`src/rtl/multicycle_control_fsm_pkg.sv`:
```
// Shared encodings for the multi-cycle RISC-V control FSM: states, opcodes
// and datapath mux select values.
package multicycle_control_fsm_pkg;

  typedef enum logic [2:0] {
    S_IF     = 3'd0,
    S_ID     = 3'd1,
    S_EX     = 3'd2,
    S_MEM    = 3'd3,
    S_WB     = 3'd4,
    S_BTAKEN = 3'd5,
    S_HALT   = 3'd6
  } state_e;

  localparam logic [6:0] OP_R      = 7'b0110011;
  localparam logic [6:0] OP_IMM    = 7'b0010011;
  localparam logic [6:0] OP_LOAD   = 7'b0000011;
  localparam logic [6:0] OP_STORE  = 7'b0100011;
  localparam logic [6:0] OP_BRANCH = 7'b1100011;
  localparam logic [6:0] OP_JAL    = 7'b1101111;
  localparam logic [6:0] OP_JALR   = 7'b1100111;
  localparam logic [6:0] OP_ECALL  = 7'b1110011;

  typedef enum logic [1:0] {
    SRCB_RS2  = 2'b00,
    SRCB_FOUR = 2'b01,
    SRCB_IMM  = 2'b10
  } alu_src_b_e;

  typedef enum logic [1:0] {
    ALUOP_ADD    = 2'b00,
    ALUOP_BRANCH = 2'b01,
    ALUOP_FUNCT  = 2'b10
  } alu_op_e;

  typedef enum logic [1:0] {
    WB_ALU = 2'b00,
    WB_MDR = 2'b01,
    WB_PC4 = 2'b10
  } wb_sel_e;

  // Opcodes that need an EX step; anything else retires as a NOP in ID.
  function automatic logic needsEx(input logic [6:0] op);
    return (op == OP_R) || (op == OP_IMM) || (op == OP_LOAD) ||
           (op == OP_STORE) || (op == OP_BRANCH) || (op == OP_JAL) ||
           (op == OP_JALR);
  endfunction

endpackage

```
`src/rtl/multicycle_perf_counters.sv`:
```
// Free-running cycle and retired-instruction counters; both wrap at 2^CNT_W.
module multicycle_perf_counters #(
  parameter int CNT_W = 32
) (
  input  logic             clk,
  input  logic             reset_n,
  input  logic             cycleInc,
  input  logic             retireInc,
  output logic [CNT_W-1:0] cycleCnt,
  output logic [CNT_W-1:0] instret
);

  always_ff @(posedge clk or negedge reset_n) begin
    if (!reset_n) begin
      cycleCnt <= '0;
      instret  <= '0;
    end else begin
      if (cycleInc)  cycleCnt <= cycleCnt + 1'b1;
      if (retireInc) instret  <= instret + 1'b1;
    end
  end

endmodule

```
`src/rtl/multicycle_control_fsm.sv`:
```
// Main IF/ID/EX/MEM/WB control FSM of the multi-cycle core.
// Define MULTICYCLE_PERF_COUNTER_EN to add cycle/instret counter outputs.
module multicycle_control_fsm
  import multicycle_control_fsm_pkg::*;
#(
  parameter int CNT_W = 32
) (
  input  logic             clk,
  input  logic             reset_n,
  input  logic [6:0]       opcode_i,
  input  logic             bcond_i,
  input  logic             ecall_halt_i,
  input  logic             mem_ready_i,
  output logic             pc_write_o,
  output logic             pc_source_o,
  output logic             i_or_d_o,
  output logic             mem_read_o,
  output logic             mem_write_o,
  output logic             ir_write_o,
  output logic             mdr_write_o,
  output logic             alu_src_a_o,
  output logic [1:0]       alu_src_b_o,
  output logic [1:0]       alu_op_o,
  output logic             reg_write_o,
  output logic [1:0]       wb_sel_o,
  output logic             halted_o,
  output logic [2:0]       state_o
`ifdef MULTICYCLE_PERF_COUNTER_EN
  ,
  output logic [CNT_W-1:0] cycle_cnt_o,
  output logic [CNT_W-1:0] instret_o
`endif
);

  state_e     state, nextState;
  logic       pcWrite, pcSource, iOrD, memRead, memWrite, irWrite, mdrWrite;
  logic       srcA, regWrite;
  alu_src_b_e srcB;
  alu_op_e    aluOp;
  wb_sel_e    wbSel;
  logic       halted;

  always_ff @(posedge clk or negedge reset_n) begin
    if (!reset_n) begin
      state  <= S_IF;
      halted <= 1'b0;
    end else begin
      state <= nextState;
      if (nextState == S_HALT) halted <= 1'b1;
    end
  end

  always_comb begin
    nextState = state;
    pcWrite   = 1'b0;
    pcSource  = 1'b0;
    iOrD      = 1'b0;
    memRead   = 1'b0;
    memWrite  = 1'b0;
    irWrite   = 1'b0;
    mdrWrite  = 1'b0;
    srcA      = 1'b0;
    srcB      = SRCB_RS2;
    aluOp     = ALUOP_ADD;
    regWrite  = 1'b0;
    wbSel     = WB_ALU;
    case (state)
      S_IF: begin
        memRead = 1'b1;
        irWrite = mem_ready_i;
        if (mem_ready_i) nextState = S_ID;
      end
      S_ID: begin
        if (opcode_i == OP_ECALL && ecall_halt_i) begin
          nextState = S_HALT;
        end else if (opcode_i == OP_ECALL || !needsEx(opcode_i)) begin
          pcWrite   = 1'b1;
          nextState = S_IF;
        end else begin
          nextState = S_EX;
        end
      end
      S_EX: begin
        case (opcode_i)
          OP_R: begin
            srcA = 1'b1; aluOp = ALUOP_FUNCT; nextState = S_WB;
          end
          OP_IMM: begin
            srcA = 1'b1; srcB = SRCB_IMM; aluOp = ALUOP_FUNCT; nextState = S_WB;
          end
          OP_LOAD, OP_STORE: begin
            srcA = 1'b1; srcB = SRCB_IMM; nextState = S_MEM;
          end
          OP_BRANCH: begin
            srcA  = 1'b1;
            aluOp = ALUOP_BRANCH;
            if (bcond_i) begin
              nextState = S_BTAKEN;
            end else begin
              pcWrite   = 1'b1;
              nextState = S_IF;
            end
          end
          OP_JAL, OP_JALR: begin
            // Link value comes from the PC+4 path while the ALU forms the target.
            srcA      = (opcode_i == OP_JALR);
            srcB      = SRCB_IMM;
            pcWrite   = 1'b1;
            pcSource  = 1'b1;
            regWrite  = 1'b1;
            wbSel     = WB_PC4;
            nextState = S_IF;
          end
          default: begin
            pcWrite   = 1'b1;
            nextState = S_IF;
          end
        endcase
      end
      S_MEM: begin
        iOrD     = 1'b1;
        memRead  = (opcode_i == OP_LOAD);
        memWrite = (opcode_i == OP_STORE);
        if (mem_ready_i) begin
          if (opcode_i == OP_LOAD) begin
            mdrWrite  = 1'b1;
            nextState = S_WB;
          end else begin
            pcWrite   = (opcode_i == OP_STORE);
            nextState = S_IF;
          end
        end
      end
      S_WB: begin
        regWrite  = 1'b1;
        wbSel     = (opcode_i == OP_LOAD) ? WB_MDR : WB_ALU;
        pcWrite   = 1'b1;
        nextState = S_IF;
      end
      S_BTAKEN: begin
        srcB      = SRCB_IMM;
        pcWrite   = 1'b1;
        pcSource  = 1'b1;
        nextState = S_IF;
      end
      S_HALT: nextState = S_HALT;
      default: nextState = S_IF;
    endcase
  end

  // Reset masks every strobe combinationally so an abort writes nothing.
  always_comb begin
    pc_write_o  = reset_n & pcWrite;
    pc_source_o = reset_n & pcSource;
    i_or_d_o    = reset_n & iOrD;
    mem_read_o  = reset_n & memRead;
    mem_write_o = reset_n & memWrite;
    ir_write_o  = reset_n & irWrite;
    mdr_write_o = reset_n & mdrWrite;
    alu_src_a_o = reset_n & srcA;
    alu_src_b_o = reset_n ? srcB  : 2'b00;
    alu_op_o    = reset_n ? aluOp : 2'b00;
    reg_write_o = reset_n & regWrite;
    wb_sel_o    = reset_n ? wbSel : 2'b00;
    state_o     = reset_n ? state : S_IF;
    halted_o    = halted;
  end

`ifdef MULTICYCLE_PERF_COUNTER_EN
  logic enterHalt;
  assign enterHalt = (state != S_HALT) && (nextState == S_HALT);

  multicycle_perf_counters #(.CNT_W(CNT_W)) uPerf (
    .clk       (clk),
    .reset_n   (reset_n),
    .cycleInc  (state != S_HALT),
    .retireInc (pc_write_o | enterHalt),
    .cycleCnt  (cycle_cnt_o),
    .instret   (instret_o)
  );
`endif

endmodule

```
`config.mk`:
```
export PLATFORM = asap7
export DESIGN_NAME = multicycle_control_fsm
export DESIGN_NICKNAME = d
export VERILOG_FILES = /design/src/rtl/multicycle_control_fsm_pkg.sv /design/src/rtl/multicycle_perf_counters.sv /design/src/rtl/multicycle_control_fsm.sv
export SDC_FILE = /design/constraint.sdc
export NUM_CORES = 1
export LEC_CHECK = 0
export BUFFER_PORTS_ARGS = -buffer_cell BUFx2_ASAP7_75t_R
export CAP_MARGIN = 20
export CORE_MARGIN = 1
export CORE_UTILIZATION = 28
export CORNER = TC
export DETAILED_ROUTE_END_ITERATION = 8
export GPL_TIMING_DRIVEN = 0
export HOLD_SLACK_MARGIN = 2.0
export PLACE_DENSITY = 0.58
export RECOVER_POWER = 25
export SKIP_LAST_GASP = 1
export SLEW_MARGIN = 20
export SYNTH_ARGS = -nofsm -noshare
export SYNTH_HDL_FRONTEND = slang
export SYNTH_SLANG_ARGS = --single-unit
```
`constraint.sdc`:
```
# times in ps, capacitances in fF
create_clock -name clk -period 180 [get_ports clk]
set_input_delay 9 -clock clk [delete_from_list [all_inputs] [get_ports clk]]
set_output_delay 9 -clock clk [all_outputs]
set_load 1 [all_outputs]
```
`asap7_excerpts/config.mk`:
```
# From asap7/config.mk (excerpt)
# The design's config.mk overrides what is set with ?=.
export DONT_USE_CELLS          = *x1p*_ASAP7* *xp*_ASAP7*
export DONT_USE_CELLS          += SDF* ICG*
export IO_PLACER_H             ?= M4
export IO_PLACER_V             ?= M5
export MIN_ROUTING_LAYER       ?= M2
export MIN_CLK_ROUTING_LAYER   ?= M4
export MAX_ROUTING_LAYER       ?= M7
```
`asap7_excerpts/tech.lef`:
```
# From asap7/lef/asap7_tech_1x_201209.lef (excerpt)
LAYER M2
  TYPE ROUTING ;
  DIRECTION HORIZONTAL ;
  WIDTH 0.018 ;
  PITCH 0.045 0.036 ;
END M2
LAYER M3
  TYPE ROUTING ;
  DIRECTION VERTICAL ;
  PITCH 0.036 ;
  WIDTH 0.018 ;
END M3
LAYER M4
  TYPE ROUTING ;
  DIRECTION HORIZONTAL ;
  PITCH 0.048 ;
  WIDTH 0.024 ;
END M4
LAYER M5
  TYPE ROUTING ;
  DIRECTION VERTICAL ;
  PITCH 0.048 ;
  WIDTH 0.024 ;
END M5
LAYER M6
  TYPE ROUTING ;
  DIRECTION HORIZONTAL ;
  PITCH 0.064 ;
  WIDTH 0.032 ;
END M6
LAYER M7
  TYPE ROUTING ;
  DIRECTION VERTICAL ;
  PITCH 0.064 ;
  WIDTH 0.032 ;
  TYPE ROUTING ;
  DIRECTION VERTICAL ;
END M7
# From asap7/lef/asap7sc7p5t_28_R_1x_220121a.lef (excerpt)
SITE asap7sc7p5t
  CLASS CORE ;
  SIZE 0.054 BY 0.270 ;
END asap7sc7p5t
```
`asap7_excerpts/setRC.tcl`:
```
# From asap7/setRC.tcl (excerpt)
# Resistance in kohm and capacitance in fF, per um of wire. Final timing uses extracted values instead.
set_layer_rc -layer M2 -resistance 4.62311E-02 -capacitance 1.84542E-01
set_layer_rc -layer M3 -resistance 3.63251E-02 -capacitance 1.53955E-01
set_layer_rc -layer M4 -resistance 2.03083E-02 -capacitance 1.89434E-01
set_layer_rc -layer M5 -resistance 1.93005E-02 -capacitance 1.71593E-01
set_layer_rc -layer M6 -resistance 1.18619E-02 -capacitance 1.76146E-01
set_layer_rc -layer M7 -resistance 1.25311E-02 -capacitance 1.47030E-01
set_wire_rc -signal -resistance 3.23151E-02 -capacitance 1.73323E-01
set_wire_rc -clock -resistance 5.13971E-02 -capacitance 1.44549E-01
```
`asap7_excerpts/cells.lib`:
```
/* Parts of the Liberty data used for synthesis and timing (excerpt, values as in the source). It
   holds, for a selection of cell families, the type with the most total area after synthesis (run
   1). It also covers part of the worst setup path after synthesis (run 1). Delay tables are given
   for some arcs of that path, cut to the rows and columns near its slews and loads. Units and
   nominal conditions, the same in each file, are given once. Everything else is left out. */
/* asap7/lib/NLDM/asap7sc7p5t_AO_RVT_TT_nldm_211120.lib.gz */
library (asap7sc7p5t_AO_RVT_TT_nldm_211120) {
  delay_model : table_lookup;
  capacitive_load_unit (1,ff);
  leakage_power_unit : "1pW";
  time_unit : "1ps";
  voltage_unit : "1V";
  input_threshold_pct_fall : 50;
  input_threshold_pct_rise : 50;
  nom_temperature : 25;
  nom_voltage : 0.7;
  output_threshold_pct_fall : 50;
  output_threshold_pct_rise : 50;
  slew_lower_threshold_pct_fall : 10;
  slew_lower_threshold_pct_rise : 10;
  slew_upper_threshold_pct_fall : 90;
  slew_upper_threshold_pct_rise : 90;
  operating_conditions (PVT_0P7V_25C) {
    process : 1;
    temperature : 25;
    voltage : 0.7;
  }
  cell (AO211x2_ASAP7_75t_R) {
    area : 0.23328;
    leakage_power () {
      value : 187.765;
    }
    pin (Y) {
      direction : output;
      function : "(A1 * A2) + (B) + (C)";
      max_capacitance : 92.16;
    }
    pin (A1) {
      direction : input;
      capacitance : 0.904652;
    }
    pin (A2) {
      direction : input;
      capacitance : 0.85239;
    }
    pin (B) {
      direction : input;
      capacitance : 0.820134;
    }
    pin (C) {
      direction : input;
      capacitance : 0.859869;
    }
  }
}
/* asap7/lib/NLDM/asap7sc7p5t_INVBUF_RVT_TT_nldm_220122.lib.gz */
library (asap7sc7p5t_INVBUF_RVT_TT_nldm_211120) {
  lu_table_template (delay_template_7x7_x1) {
    variable_1 : input_net_transition;
    variable_2 : total_output_net_capacitance;
  }
  cell (INVx2_ASAP7_75t_R) {
    area : 0.05832;
    pin (Y) {
      direction : output;
      function : "!A";
      max_capacitance : 92.16;
      timing () {
        related_pin : "A";
        timing_sense : negative_unate;
        timing_type : combinational;
        cell_rise (delay_template_7x7_x1) {
          index_1 ("40, 80");
          index_2 ("1.44, 2.88, 5.76");
          values ( \
            "14.8689, 20.0835, 27.8112", \
            "20.0249, 27.2426, 38.1003" \
          );
        }
      }
    }
    pin (A) {
      direction : input;
      capacitance : 1.19281;
    }
  }
}
/* asap7/lib/NLDM/asap7sc7p5t_SEQ_RVT_TT_nldm_220123.lib */
library (asap7sc7p5t_SEQ_RVT_TT_nldm_220123) {
  lu_table_template (delay_template_7x7) {
    variable_1 : input_net_transition;
    variable_2 : total_output_net_capacitance;
  }
  cell (DFFASRHQNx1_ASAP7_75t_R) {
    area : 0.37908;
    leakage_power () {
      value : 288.555;
    }
    pin (QN) {
      direction : output;
      function : "IQN";
      max_capacitance : 46.08;
      timing () {
        related_pin : "CLK";
        timing_sense : non_unate;
        timing_type : rising_edge;
        cell_fall (delay_template_7x7) {
          index_1 ("5, 10");
          index_2 ("2.88, 5.76, 11.52");
          values ( \
            "67.2161, 80.6453, 102.26", \
            "68.9454, 82.3745, 103.994" \
          );
        }
      }
    }
    pin (CLK) {
      direction : input;
      capacitance : 0.462899;
    }
    pin (D) {
      direction : input;
      capacitance : 0.561679;
    }
    pin (RESETN) {
      direction : input;
      capacitance : 0.73979;
    }
    pin (SETN) {
      direction : input;
      capacitance : 1.07945;
    }
    ff (IQN,IQNN) {
      clear : "!SETN";
      clocked_on : "CLK";
      next_state : "!D";
      preset : "!RESETN";
    }
  }
}
/* asap7/lib/NLDM/asap7sc7p5t_SIMPLE_RVT_TT_nldm_211120.lib.gz */
library (asap7sc7p5t_SIMPLE_RVT_TT_nldm_211120) {
  lu_table_template (delay_template_7x7_x1) {
    variable_1 : input_net_transition;
    variable_2 : total_output_net_capacitance;
  }
  cell (AND2x2_ASAP7_75t_R) {
    area : 0.08748;
    leakage_power () {
      value : 149.786;
    }
    pin (Y) {
      direction : output;
      function : "(A * B)";
      max_capacitance : 92.16;
    }
    pin (A) {
      direction : input;
      capacitance : 0.483326;
    }
    pin (B) {
      direction : input;
      capacitance : 0.526322;
    }
  }
  cell (AND3x1_ASAP7_75t_R) {
    area : 0.08748;
    pin (Y) {
      direction : output;
      function : "(A * B * C)";
      max_capacitance : 46.08;
      timing () {
        related_pin : "A";
        timing_sense : positive_unate;
        timing_type : combinational;
        cell_rise (delay_template_7x7_x1) {
          index_1 ("20, 40");
          index_2 ("0.72, 1.44, 2.88");
          values ( \
            "26.0651, 29.7847, 36.242", \
            "30.938, 34.7693, 41.3084" \
          );
        }
      }
    }
    pin (A) {
      direction : input;
      capacitance : 0.589755;
    }
    pin (B) {
      direction : input;
      capacitance : 0.553015;
    }
    pin (C) {
      direction : input;
      capacitance : 0.55229;
    }
  }
  cell (OR3x1_ASAP7_75t_R) {
    area : 0.08748;
    pin (Y) {
      direction : output;
      function : "(A) + (B) + (C)";
      max_capacitance : 46.08;
      timing () {
        related_pin : "B";
        timing_sense : positive_unate;
        timing_type : combinational;
        cell_rise (delay_template_7x7_x1) {
          index_1 ("20, 40");
          index_2 ("0.72, 1.44");
          values ( \
            "18.5964, 21.6863", \
            "22.7478, 25.8686" \
          );
        }
      }
    }
    pin (A) {
      direction : input;
      capacitance : 0.591509;
    }
    pin (B) {
      direction : input;
      capacitance : 0.553062;
    }
    pin (C) {
      direction : input;
      capacitance : 0.553348;
    }
  }
}
```
Yosys cells after proc, flatten, opt, wreduce, memory -nomap -nowiden
Cells that the tools add are included.
Operators by class
  reduce and logical (&&, ||, !) cells: 17
  $add $sub $neg: 0
  bitwise gates (word level): 9
  divide/modulo/power cells: 0
  multiply operators: 0
  equal/unequal tests: 15
  muxes and demuxes: 38
  order comparisons: 0
  shift operators: 0
Operators by type and width (count)
  $eq 7x7->1 const B: 4
  $mux 3: 6
  $pmux 3 s5: 1
  $eq 7x6->1 const B: 2
  $mux 1: 14
  $mux 2: 7
  $eq 3x3->1 const B: 4
  $pmux 2 s2: 3
  $pmux 1 s2: 5
  $reduce_or 5->1: 2
  $and 1x1->1: 9
  $pmux 3 s3: 1
  $reduce_or 2->1: 4
  $eq 7x2->1 const B: 1
  $eq 7x5->1 const B: 1
  $logic_or 1x1->1: 7
  $eq 3x2->1 const B: 2
  $pmux 1 s4: 1
  $reduce_or 4->1: 1
  $eq 3x1->1 const B: 1
  $logic_not 3->1: 1
  $logic_and 1x1->1: 1
  $logic_not 1->1: 1
Storage, ports and cells
  RAM bits: 0
  logic and storage cells: 81
  register bits: 4
  output and inout bits: 19
  bits of input ports: 12
  memories kept: 0
  bits in read-only memories: 0
  bits in latches: 0

Depth between registers and ports, before layout
Gate-level depths: netlist (run 1).
  depth after elaboration: 13
  depth in mapped cells: 5
  depth with buffers taken out: 4

Least setup slack after synthesis (run 1)
OpenSTA, ideal clock, no wires.
  path kind: register to register
  start point: reg state[1]
  end point: reg state[0]
  stages on the path, launching flop included: 5
  arrival time: 193.8 ps
  slack: -32.6 ps
  cells stage by stage: DFFASRHQNx1 INVx2 AND3x1 AND5x1 OR3x1
On the way
  longest elaborated chain between the ends: 2
  elaborated cells on any way between the ends: 6
  classes of those cells: 4 x eq/ne; 1 x mux; 1 x reduce/logical
Ends and longest elaborated chain
  start: declaration: RTL line multicycle_control_fsm.sv:35  | state_e state, nextState;
  start signal: assignment: RTL line multicycle_control_fsm.sv:48  | state <= nextState;
  $eq 3x3->1 (tied with other cells): RTL line multicycle_control_fsm.sv:67  | case (state)
  $pmux 3 s5 *: RTL line multicycle_control_fsm.sv:67
  via nextState[0]: RTL line multicycle_control_fsm.sv:35
Mark *: on every way through the listed nets, which the timed path passes. The rest lies on a longest branch.
A chain may end at the register's enable or synchronous reset.

Final worst setup path (run 1)
  start point: reg state[0]
  end point: out alu_src_a_o
On the way
  longest elaborated chain between the ends: 3
Ends and longest elaborated chain
  $eq 3x2->1: RTL line multicycle_control_fsm.sv:67
  $mux 1: RTL line multicycle_control_fsm.sv:67
  $and 1x1->1: RTL line multicycle_control_fsm.sv:160  | alu_src_a_o = reset_n & srcA;
  end: declaration: RTL line multicycle_control_fsm.sv:21  | output logic alu_src_a_o,
No other way between the ends.

The excerpt's cells in the synthesized netlist (run 1)
Instances and area
  DFFASRHQNx1: count 4, area 1.516 µm²
  AND2x2: count 14, area 1.225 µm²
  AND3x1: count 14, area 1.225 µm²
  AO211x2: count 2, area 0.467 µm²
  OR3x1: count 2, area 0.175 µm²
  INVx2: count 2, area 0.117 µm²
  other types (22): count 41, area 4.214 µm²
  total: count 79, area 8.938 µm²

Cell delays on the worst setup path before layout (run 1)
OpenSTA, ideal clock, no wires.
Start of the path
  path kind: register to register
  clock arrival at the launching flip-flop: 0.0 ps
Arc by arc
  DFFASRHQNx1: arc CLK -> QN, edge in and out rise -> fall, slew at the input 0.0 ps, fanout 6, load 4.26 fF, cell delay 71.9 ps
  INVx2: arc A -> Y, edge in and out fall -> rise, slew at the input 47.0 ps, fanout 7, load 3.81 fF, cell delay 24.0 ps
  AND3x1: arc A -> Y, edge in and out rise -> rise, slew at the input 27.9 ps, fanout 4, load 2.14 fF, cell delay 34.9 ps
  AND5x1: arc E -> Y, edge in and out rise -> rise, slew at the input 25.4 ps, fanout 2, load 1.14 fF, cell delay 45.0 ps
  OR3x1: arc B -> Y, edge in and out rise -> rise, slew at the input 20.3 ps, fanout 1, load 0.56 fF, cell delay 18.0 ps
End of the path
  arrival time: 193.8 ps
  data required time: 161.2 ps
  slack: -32.6 ps

==> results of run 1 <==
## kinds of logic (layout without fill, tap and decap cells)
logic type / count (synthesis) / after routing
buffers and inverters: 12 / 57
other: 2 / 5
AND/OR/NAND/NOR: 44 / 44
flip-flops: 4 / 4
AO/OA/AOI/OAI: 17 / 17
## state kept, by name, indices dropped and copies added (netlist names)
register	count
halted_o	1
state	3
## stage by stage
stage | hold WS (ps) | utilization | setup TNS, ps | instance area [µm²] | total power [W]
2_1_floorplan | -12.2 | - | -144 | 9.45 | 0.0000391
3_3_place_gp | 8.04 | 0.420 | -522 | 12.7 | 0.0000509
3_5_place_dp | 8.31 | 0.420 | -538 | 12.7 | 0.0000510
4_1_cts | 8.67 | 0.473 | -861 | 14.3 | 0.0000834
5_1_grt | 8.45 | 0.494 | -988 | 15.0 | 0.0000909
6_report | 7.11 | 0.494 | -860 | 15.0 | 0.0000874
## area by class of cell
type                       count  area share
multi-input combinational     61       0.500
timing repair buffer          43       0.251
sequential                     4       0.101
tap                           40      0.0779
inverter                       9      0.0302
clock buffer                   3      0.0146
tie                            5      0.0146
buffer                         2     0.00974
## synthesized netlist by cell type (2+ instances only)
cell type / number
AND2x2: 14
AND3x1: 14
INVx1: 7
DFFASRHQNx1: 4
AND4x1: 3
AND5x1: 3
AO21x1: 3
OA211x2: 3
OA21x2: 3
AND2x4: 2
AO211x2: 2
BUFx2: 2
INVx2: 2
NOR2x1: 2
OR3x1: 2
## layer usage
layer,wire length [µm],part of all wire,GRT usage
M7,0,0,0
M6,0,0,0
M5,8,0.032,0.0130
M4,26,0.10,0.0283
M3,119,0.47,0.102
M2,97,0.38,0.111
## worst paths after layout
path | endpoint | slack, ps | from | cells after the start
worst max register to register | state[2]$_DFF_PN0_ | -35 | state[1]$_DFF_PN0_ | 5
worst min-delay path | state[1]$_DFF_PN0_ | 7 | reset_n | 3
worst min register to register | halted_o$_DFFE_PN0P_ | 71 | halted_o$_DFFE_PN0P_ | 2
max in group asynchronous | halted_o$_DFFE_PN0P_ | 154 | reset_n | 3
worst max-delay path | alu_src_a_o | -70 | state[0]$_DFF_PN0_ | 5
min in group clk | state[0]$_DFF_PN0_ | 31 | mem_ready_i | 3
## power groups by stage
stage | registers (W) | clock network, W | logic [W]
6_report | 0.0000188 | 0.0000272 | 0.0000415
3_5_place_dp | 0.0000198 | 0 | 0.0000313
2_1_floorplan | 0.0000195 | 0 | 0.0000196
4_1_cts | 0.0000189 | 0.0000271 | 0.0000375
5_1_grt | 0.0000188 | 0.0000287 | 0.0000434
3_3_place_gp | 0.0000198 | 0 | 0.0000311
## worst max-delay path, delay by kind of cell (launching register included)
family,cells,cell delay (ps)
and+or+nand+nor,2,50
AOI/OAI and AO/OA,1,34
DFF,1,72
buffers and inverters,2,49
## timing repair
item                                    in CTS  in global routing
hold buffers                                 2                  0
cloned                                       0                  0
setup buffers                               10                  2
endpoints found under the setup margin      21                 21
pin swaps                                    6                  4
resized for setup                           15                  9
endpoints found under the hold margin        4                  0
==> results.json, run 1 <==
{
  "fp.coreArea_um2": 30.3,
  "placedCellCount": 151,
  "synth_area_um2": 8.94,
  "yosys.area_share.xor_xnor": 0,
  "slew_headroom": 0.846,
  "switching_share": 0.355,
  "yosys.area_share.adder": 0,
  "mostFrequentLayoutCells": "BUFx3, BUFx2, AND2x2, AND3x1",
  "layout.cells.non_filler": 167,
  "clock_path_buffers": 2,
  "finalSetupViolCount": 20,
  "multi_input_area_um2": 7.49,
  "crit_path_max_incr_delay_ps": 72,
  "syn_to_final_growth_pct": 67.5,
  "fillers": 182,
  "yosys-top-cells-area": "DFFASRHQNx1, AND2x2, AND3x1",
  "critical_path_class": "register to primary output",
  "yosysUniqueCellTypes": 28,
  "startpoint_type": "register",
  "synth-compound-area-share": 0.258,
  "clkSinkCount": 4,
  "pwr-share-seq": 0.215,
  "grt_overflow": 0,
  "tightest_slew_ps": 49.4,
  "power_switching_w": 0.0000310,
  "clock_skew_ps": 1.11,
  "synthSimpleGateAreaFrac": 0.483,
  "cts_tree": "built",
  "initialDrtViolationCount": 14,
  "post-route-period-util": 1.39,
  "crit_fanout": 4,
  "cp_slowest_cell": "DFFASRHQNx1",
  "maxSlewViolCount": 0,
  "path_clk_slew_ps": 10,
  "rsz0062_at_grt": "yes",
  "start_util": 0.295,
  "place.gp.congestion": 0.467,
  "fin_nets": 141,
  "ys.flop_type": "DFFASRHQNx1",
  "n_antenna_cell": 0,
  "io_pins": 31,
  "power_density_nw_per_um2": 5840,
  "p_leak_nw": 16.0,
  "cap_violations": 0,
  "grt_use_total": 0.0520,
  "fmaxAchievable_mhz": 4010,
  "arrival_ps": 241,
  "ant_nets": 0,
  "grt_max_degree": 11,
  "synth_comb_area_leader": "simple AND/OR/NAND/NOR gates",
  "fp.dieW_um": 7.65,
  "internal_power_w": 0.0000564,
  "syn_inst": 79,
  "h-tree-depth": 1,
  "ys_seq_elements": 4,
  "synth_seq_area_share": 0.170,
  "critPathCaptureType": "primary output",
  "firstDrtPassIters": 2,
  "cts_buffers": 3,
  "avgSynthCellArea_um2": 0.113,
  "yosysTopAreaCell": "DFFASRHQNx1",
  "grt_pass1_wl_um": 399,
  "crit_chain": "BUFx3 -> AND3x4 -> AND2x4 -> OA211x2 -> BUFx3",
  "vias": 929,
  "grt_pass1_vias": 894,
  "drc": 0,
  "holdCritPathClass": "primary input to asynchronous set/reset pin",
  "hpwl_um": 193,
  "die_y_um": 7.65,
  "min_period_ps": 250,
  "clock-root-buffer": "BUFx2",
  "vias_per_cell": 5.56,
  "power_frac_comb": 0.475,
  "portBuffers": 29,
  "ff_latch_area_um2": 1.52,
  "hold_viol_final": 0,
  "die-area_um2": 58.5,
  "path_common_cell": "BUFx3",
  "num_rows": 20,
  "synth_top_area_frac": 0.170,
  "postRouteWirelength_um": 252,
  "clockPowerShare": 0.311,
  "avgRoutedWirePerCell_um": 1.51,
  "worstPathRequired_ps": 171,
  "worst_slack_ps": -69.6,
  "ir_drop_mv": 4.07,
  "drive_gt1_frac": 0.669,
  "status": "finished with violations",
  "async_flop_share": 1.00,
  "insertion_delay_ps": 34,
  "mostFrequentLayoutCell": "BUFx3",
  "place_ws_ps": -55.2,
  "violations": "negative setup slack",
  "ys_warn_count": 1
}
Power figures use the tool's default switching activity.
==> inputs of run 2 (changes only) <==
--- a/config.mk
+++ b/config.mk
@@ -7,5 +7,5 @@
 export LEC_CHECK = 0
-export BUFFER_PORTS_ARGS = -buffer_cell BUFx2_ASAP7_75t_R
+export BUFFER_PORTS_ARGS = -buffer_cell BUFx3_ASAP7_75t_R
 export CAP_MARGIN = 20
-export CORE_MARGIN = 1
+export CORE_MARGIN = 2
 export CORE_UTILIZATION = 28
==> constraint.sdc (replaced) <==
# times in ps, capacitances in fF
create_clock -name clk -period 180 [get_ports clk]
set_input_delay 36 -clock clk [delete_from_list [all_inputs] [get_ports clk]]
set_output_delay 36 -clock clk [all_outputs]
set_load 1 [all_outputs]
==> results.json, run 2 (synthesis gave the netlist of run 1 again) <==
{
  "ir_drop_mv": 3.65,
  "fmaxAchievable_mhz": 3650,
  "h-tree-depth": 1,
  "insertion_delay_ps": 34,
  "power_density_nw_per_um2": 5680,
  "grt_pass1_vias": 956,
  "num_rows": 20,
  "hold_ws_ps": 14.3,
  "min_period_ps": 274,
  "clock_path_buffers": 2,
  "cts_tree": "built",
  "grt_use_total": 0.0378,
  "clkSinkCount": 4,
  "firstDrtPassIters": 2,
  "fp.dieW_um": 9.65,
  "fin_setup_tns_ps": -1396,
  "clock-root-buffer": "BUFx2",
  "clock_skew_ps": 1.18,
  "rsz0062_at_grt": "yes",
  "drc": 0,
  "fp.coreArea_um2": 30.0,
  "wl_m4_um": 34,
  "initialDrtViolationCount": 6,
  "worst_slack_ps": -94.2,
  "p_leak_nw": 17.3,
  "vias_per_cell": 5.51,
  "place.gp.congestion": 0.478,
  "status": "finished with violations",
  "tightest_slew_ps": 49.0,
  "crit_chain": "BUFx3 -> AND3x4 -> AND2x4 -> OA211x2 -> BUFx3",
  "critPathCaptureType": "primary output",
  "mostFrequentLayoutCell": "BUFx3",
  "postRouteWirelength_um": 277,
  "grt_overflow": 0,
  "n_antenna_cell": 0,
  "maxSlewViolCount": 0,
  "cap_violations": 0,
  "critical_path_class": "register to primary output",
  "hold_viol_final": 0,
  "portBuffers": 29,
  "start_util": 0.298,
  "startpoint_type": "register",
  "largest_register_ff_count": 3,
  "place_area_um2": 13.0,
  "crit_buf_inv": 2,
  "path_common_cell": "BUFx3",
  "slew_headroom": 0.847,
  "ant_nets": 0,
  "arrival_ps": 238,
  "routed-wl-m3_um": 129,
  "mostFrequentLayoutCells": "BUFx3, AND2x2, AND3x1",
  "cp_slowest_cell": "DFFASRHQNx1",
  "finalSetupViolCount": 21,
  "place_ws_ps": -79.7,
  "drive_gt1_frac": 0.669,
  "violations": "negative setup slack",
  "vias": 937,
  "post-route-period-util": 1.52,
  "syn_to_final_growth_pct": 70.3,
  "die-area_um2": 93.1,
  "grt_pass1_wl_um": 458,
  "fin_nets": 144,
  "die_y_um": 9.65,
  "avgRoutedWirePerCell_um": 1.63,
  "worstPathRequired_ps": 144,
  "path_clk_slew_ps": 9,
  "grt_max_degree": 11,
  "path_delay_family": "flip-flops",
  "io_pins": 31,
  "stdcell_area_um2": 15.2,
  "hpwl_um": 219,
  "cts_buffers": 3,
  "crit_fanout": 4,
  "postLayoutCoreUtil": 0.507,
  "highest_layer": "M5",
  "holdCritPathClass": "primary input to asynchronous set/reset pin",
  "crit_path_max_incr_delay_ps": 73,
  "wl_m2_um": 101,
  "largest-register": "state"
}
## run 2: area by class of cell
class,instances,area (µm²)
fillers,173,14.8
multi-input cells,61,7.20
repair buffers,46,4.30
flip-flops and latches,4,1.52
well taps,40,1.17
inverters,9,0.452
clock buffers,3,0.219
tie cells,5,0.219
plain buffers,2,0.146
## run 2: worst register-to-register path: cells and delay by family (launching register included)
kind	cells	stage delay, ps
AND/OR/NAND/NOR	1	39
AO/OA/AOI/OAI	2	48
flip-flops	1	68
buffers and inverters	3	60
## run 2: metrics by stage
| step | std cells | power (W) |
|---|---|---|
| CTS | 167 | 0.0000845 |
| detailed placement | 151 | 0.0000538 |
| global placement | 151 | 0.0000537 |
| finish | 170 | 0.0000864 |
| floorplan | 82 | 0.0000391 |
| global route | 170 | 0.0000903 |
## run 2: worst paths after layout
kind                                      start                   end  slack [ps]  cells after the start
hold / removal                          reset_n    state[1]$_DFF_PN0_          14                      2
setup / recovery             state[2]$_DFF_PN0_           alu_src_a_o         -94                      5
setup reg to reg             state[0]$_DFF_PN0_    state[1]$_DFF_PN0_         -52                      6
hold reg to reg            halted_o$_DFFE_PN0P_  halted_o$_DFFE_PN0P_          72                      2
min in group clk                    mem_ready_i    state[0]$_DFF_PN0_          52                      3
max in group asynchronous               reset_n    state[2]$_DFF_PN0_         149                      2
## run 2: power breakdown
group / switching, W / internal (W) / total (W) / leakage (nW)
registers: 0.00000101 / 0.0000177 / 0.0000187 / 0.595
clock network: 0.00000963 / 0.0000167 / 0.0000263 / 0.205
logic: 0.0000191 / 0.0000222 / 0.0000413 / 16.5
## run 2: timing repair
item                                    4_1_cts  5_1_grt
hold endpoints to repair                      4        0
hold buffers                                  1        0
pin swaps                                     5        4
endpoints found under the setup margin       21       21
setup buffers                                13        3
gates cloned                                  0        0
resized for setup                             7        3
## run 2: layer usage
metal,vias to the layer above,global-route usage
M1,385,-
M2,493,0.0764
M3,46,0.0736
M4,13,0.0201
M5,0,0.0140
M6,0,0
M7,-,0
==> inputs of run 3 (changes only) <==
- CORE_UTILIZATION: 28 -> 35
- GPL_TIMING_DRIVEN: 0 -> unset
- PLACE_DENSITY: 0.58 -> 0.68
==> results.json, run 3 (synthesis gave the netlist of run 1 again) <==
{
  "vias": 947,
  "largest-register": "state",
  "portBuffers": 29,
  "num_rows": 18,
  "io_pins": 31,
  "fp.dieW_um": 9.05,
  "p_leak_nw": 16.7,
  "clkSinkCount": 4,
  "cap_violations": 0,
  "grt_use_total": 0.0394,
  "worstPathRequired_ps": 144,
  "hold_viol_final": 0,
  "drc": 0,
  "h-tree-depth": 1,
  "fin_nets": 148,
  "power_density_nw_per_um2": 6000,
  "insertion_delay_ps": 34,
  "mostFrequentLayoutCell": "BUFx3",
  "cts_buffers": 3,
  "slew_headroom": 0.814,
  "crit_fanout": 7,
  "clock_skew_ps": 1.43,
  "finalSetupViolCount": 21,
  "n_antenna_cell": 0,
  "firstDrtPassIters": 2,
  "postRouteWirelength_um": 269,
  "holdCritPathClass": "primary input to asynchronous set/reset pin",
  "clock_path_buffers": 2,
  "hpwl_um": 227,
  "grt_overflow": 0,
  "cts-hold-fix-buffers": 0,
  "stdcell_area_um2": 15.3,
  "start_util": 0.370,
  "status": "finished with violations",
  "maxSlewViolCount": 0,
  "grt_pass1_vias": 940,
  "syn_to_final_growth_pct": 71.3,
  "place_area_um2": 14.1,
  "largest_register_ff_count": 3,
  "mostFrequentLayoutCells": "BUFx3, AND3x1, AND2x2",
  "critical_path_class": "register to primary output",
  "rsz0062_at_grt": "yes",
  "violations": "negative setup slack",
  "crit_path_max_incr_delay_ps": 77,
  "worst_slack_ps": -93.9,
  "place_ws_ps": -58.0,
  "drive_gt1_frac": 0.679,
  "grt_max_degree": 11,
  "ant_nets": 0,
  "vias_per_cell": 5.57,
  "startpoint_type": "register",
  "die-area_um2": 82.0,
  "path_clk_slew_ps": 10,
  "initialDrtViolationCount": 34,
  "wl_m4_um": 27,
  "arrival_ps": 238,
  "grt_pass1_wl_um": 418,
  "path_common_cell": "BUFx3",
  "place.gp.congestion": 0.506,
  "min_period_ps": 274,
  "crit_chain": "BUFx3 -> AND3x1 -> AND2x2 -> AO221x1 -> BUFx3",
  "critPathCaptureType": "primary output",
  "clock-root-buffer": "BUFx2",
  "post-route-period-util": 1.52,
  "tightest_slew_ps": 59.5,
  "cp_slowest_cell": "DFFASRHQNx1",
  "fmaxAchievable_mhz": 3650,
  "avgRoutedWirePerCell_um": 1.58,
  "die_y_um": 9.05,
  "ir_drop_mv": 4.17,
  "cts_tree": "built",
  "routed-wl-m3_um": 127,
  "wl_m2_um": 95,
  "fp.coreArea_um2": 24.1
}
-- run 3: critical path: cells and delay by family, from the launching register on --
kind                   cells  cell delay (ps)
and+or+nand+nor            2               51
buffers and inverters      2               47
DFF                        1               77
AOI/OAI and AO/OA          1               28
-- run 3: power breakdown --
part	internal, W	total [W]	switching, W
registers	0.0000177	0.0000185	0.000000865
clock network	0.0000168	0.0000272	0.0000104
logic	0.0000256	0.0000461	0.0000204
total	0.0000601	0.0000918	0.0000317
-- run 3: area by class of cell --
type                       instances  area (µm²)
timing repair buffer              52        4.69
tie                                5       0.219
multi-input combinational         61        7.16
inverter                           9       0.452
clock buffer                       3       0.219
tap                               36        1.05
fill                             165        8.84
sequential                         4        1.52
-- run 3: repair_timing --
action,4_1_cts,5_1_grt
pin swaps,9,6
setup buffers,6,3
resized for setup,8,1
endpoints found under the setup margin,21,21
-- run 3: path summary, 6_finish.rpt --
path | slack, ps | from | cells past startpoint | to
hold / removal | 16 | reset_n | 2 | state[0]$_DFF_PN0_
setup / recovery | -94 | state[2]$_DFF_PN0_ | 5 | pc_write_o
max in group asynchronous | 148 | reset_n | 2 | halted_o$_DFFE_PN0P_
min in group clk | 57 | bcond_i | 3 | state[0]$_DFF_PN0_
hold reg to reg | 72 | halted_o$_DFFE_PN0P_ | 2 | halted_o$_DFFE_PN0P_
setup reg to reg | -38 | state[0]$_DFF_PN0_ | 5 | state[1]$_DFF_PN0_
-- run 3: layer usage --
| layer | track usage | vias to the layer above | part of all wire |
|---|---|---|---|
| M7 | 0 | - | 0 |
| M6 | 0 | 0 | 0 |
| M5 | 0.0196 | 0 | 0.067 |
| M4 | 0.0158 | 17 | 0.10 |
| M3 | 0.0813 | 54 | 0.47 |
| M2 | 0.0753 | 483 | 0.35 |
| M1 | - | 393 | - |
-- run 3: through the flow --
step	instances	power, W	hold slack (ps)	setup TNS (ps)	utilization
after global routing	170	0.0000952	16.9	-1418	0.634
after detailed placement	161	0.0000609	53.1	-728	0.585
final	170	0.0000918	16.1	-1298	0.634
after global placement	161	0.0000607	53.1	-716	0.585
after floorplan	82	0.0000391	14.8	-451	-
after CTS	168	0.0000907	16.7	-1296	0.627
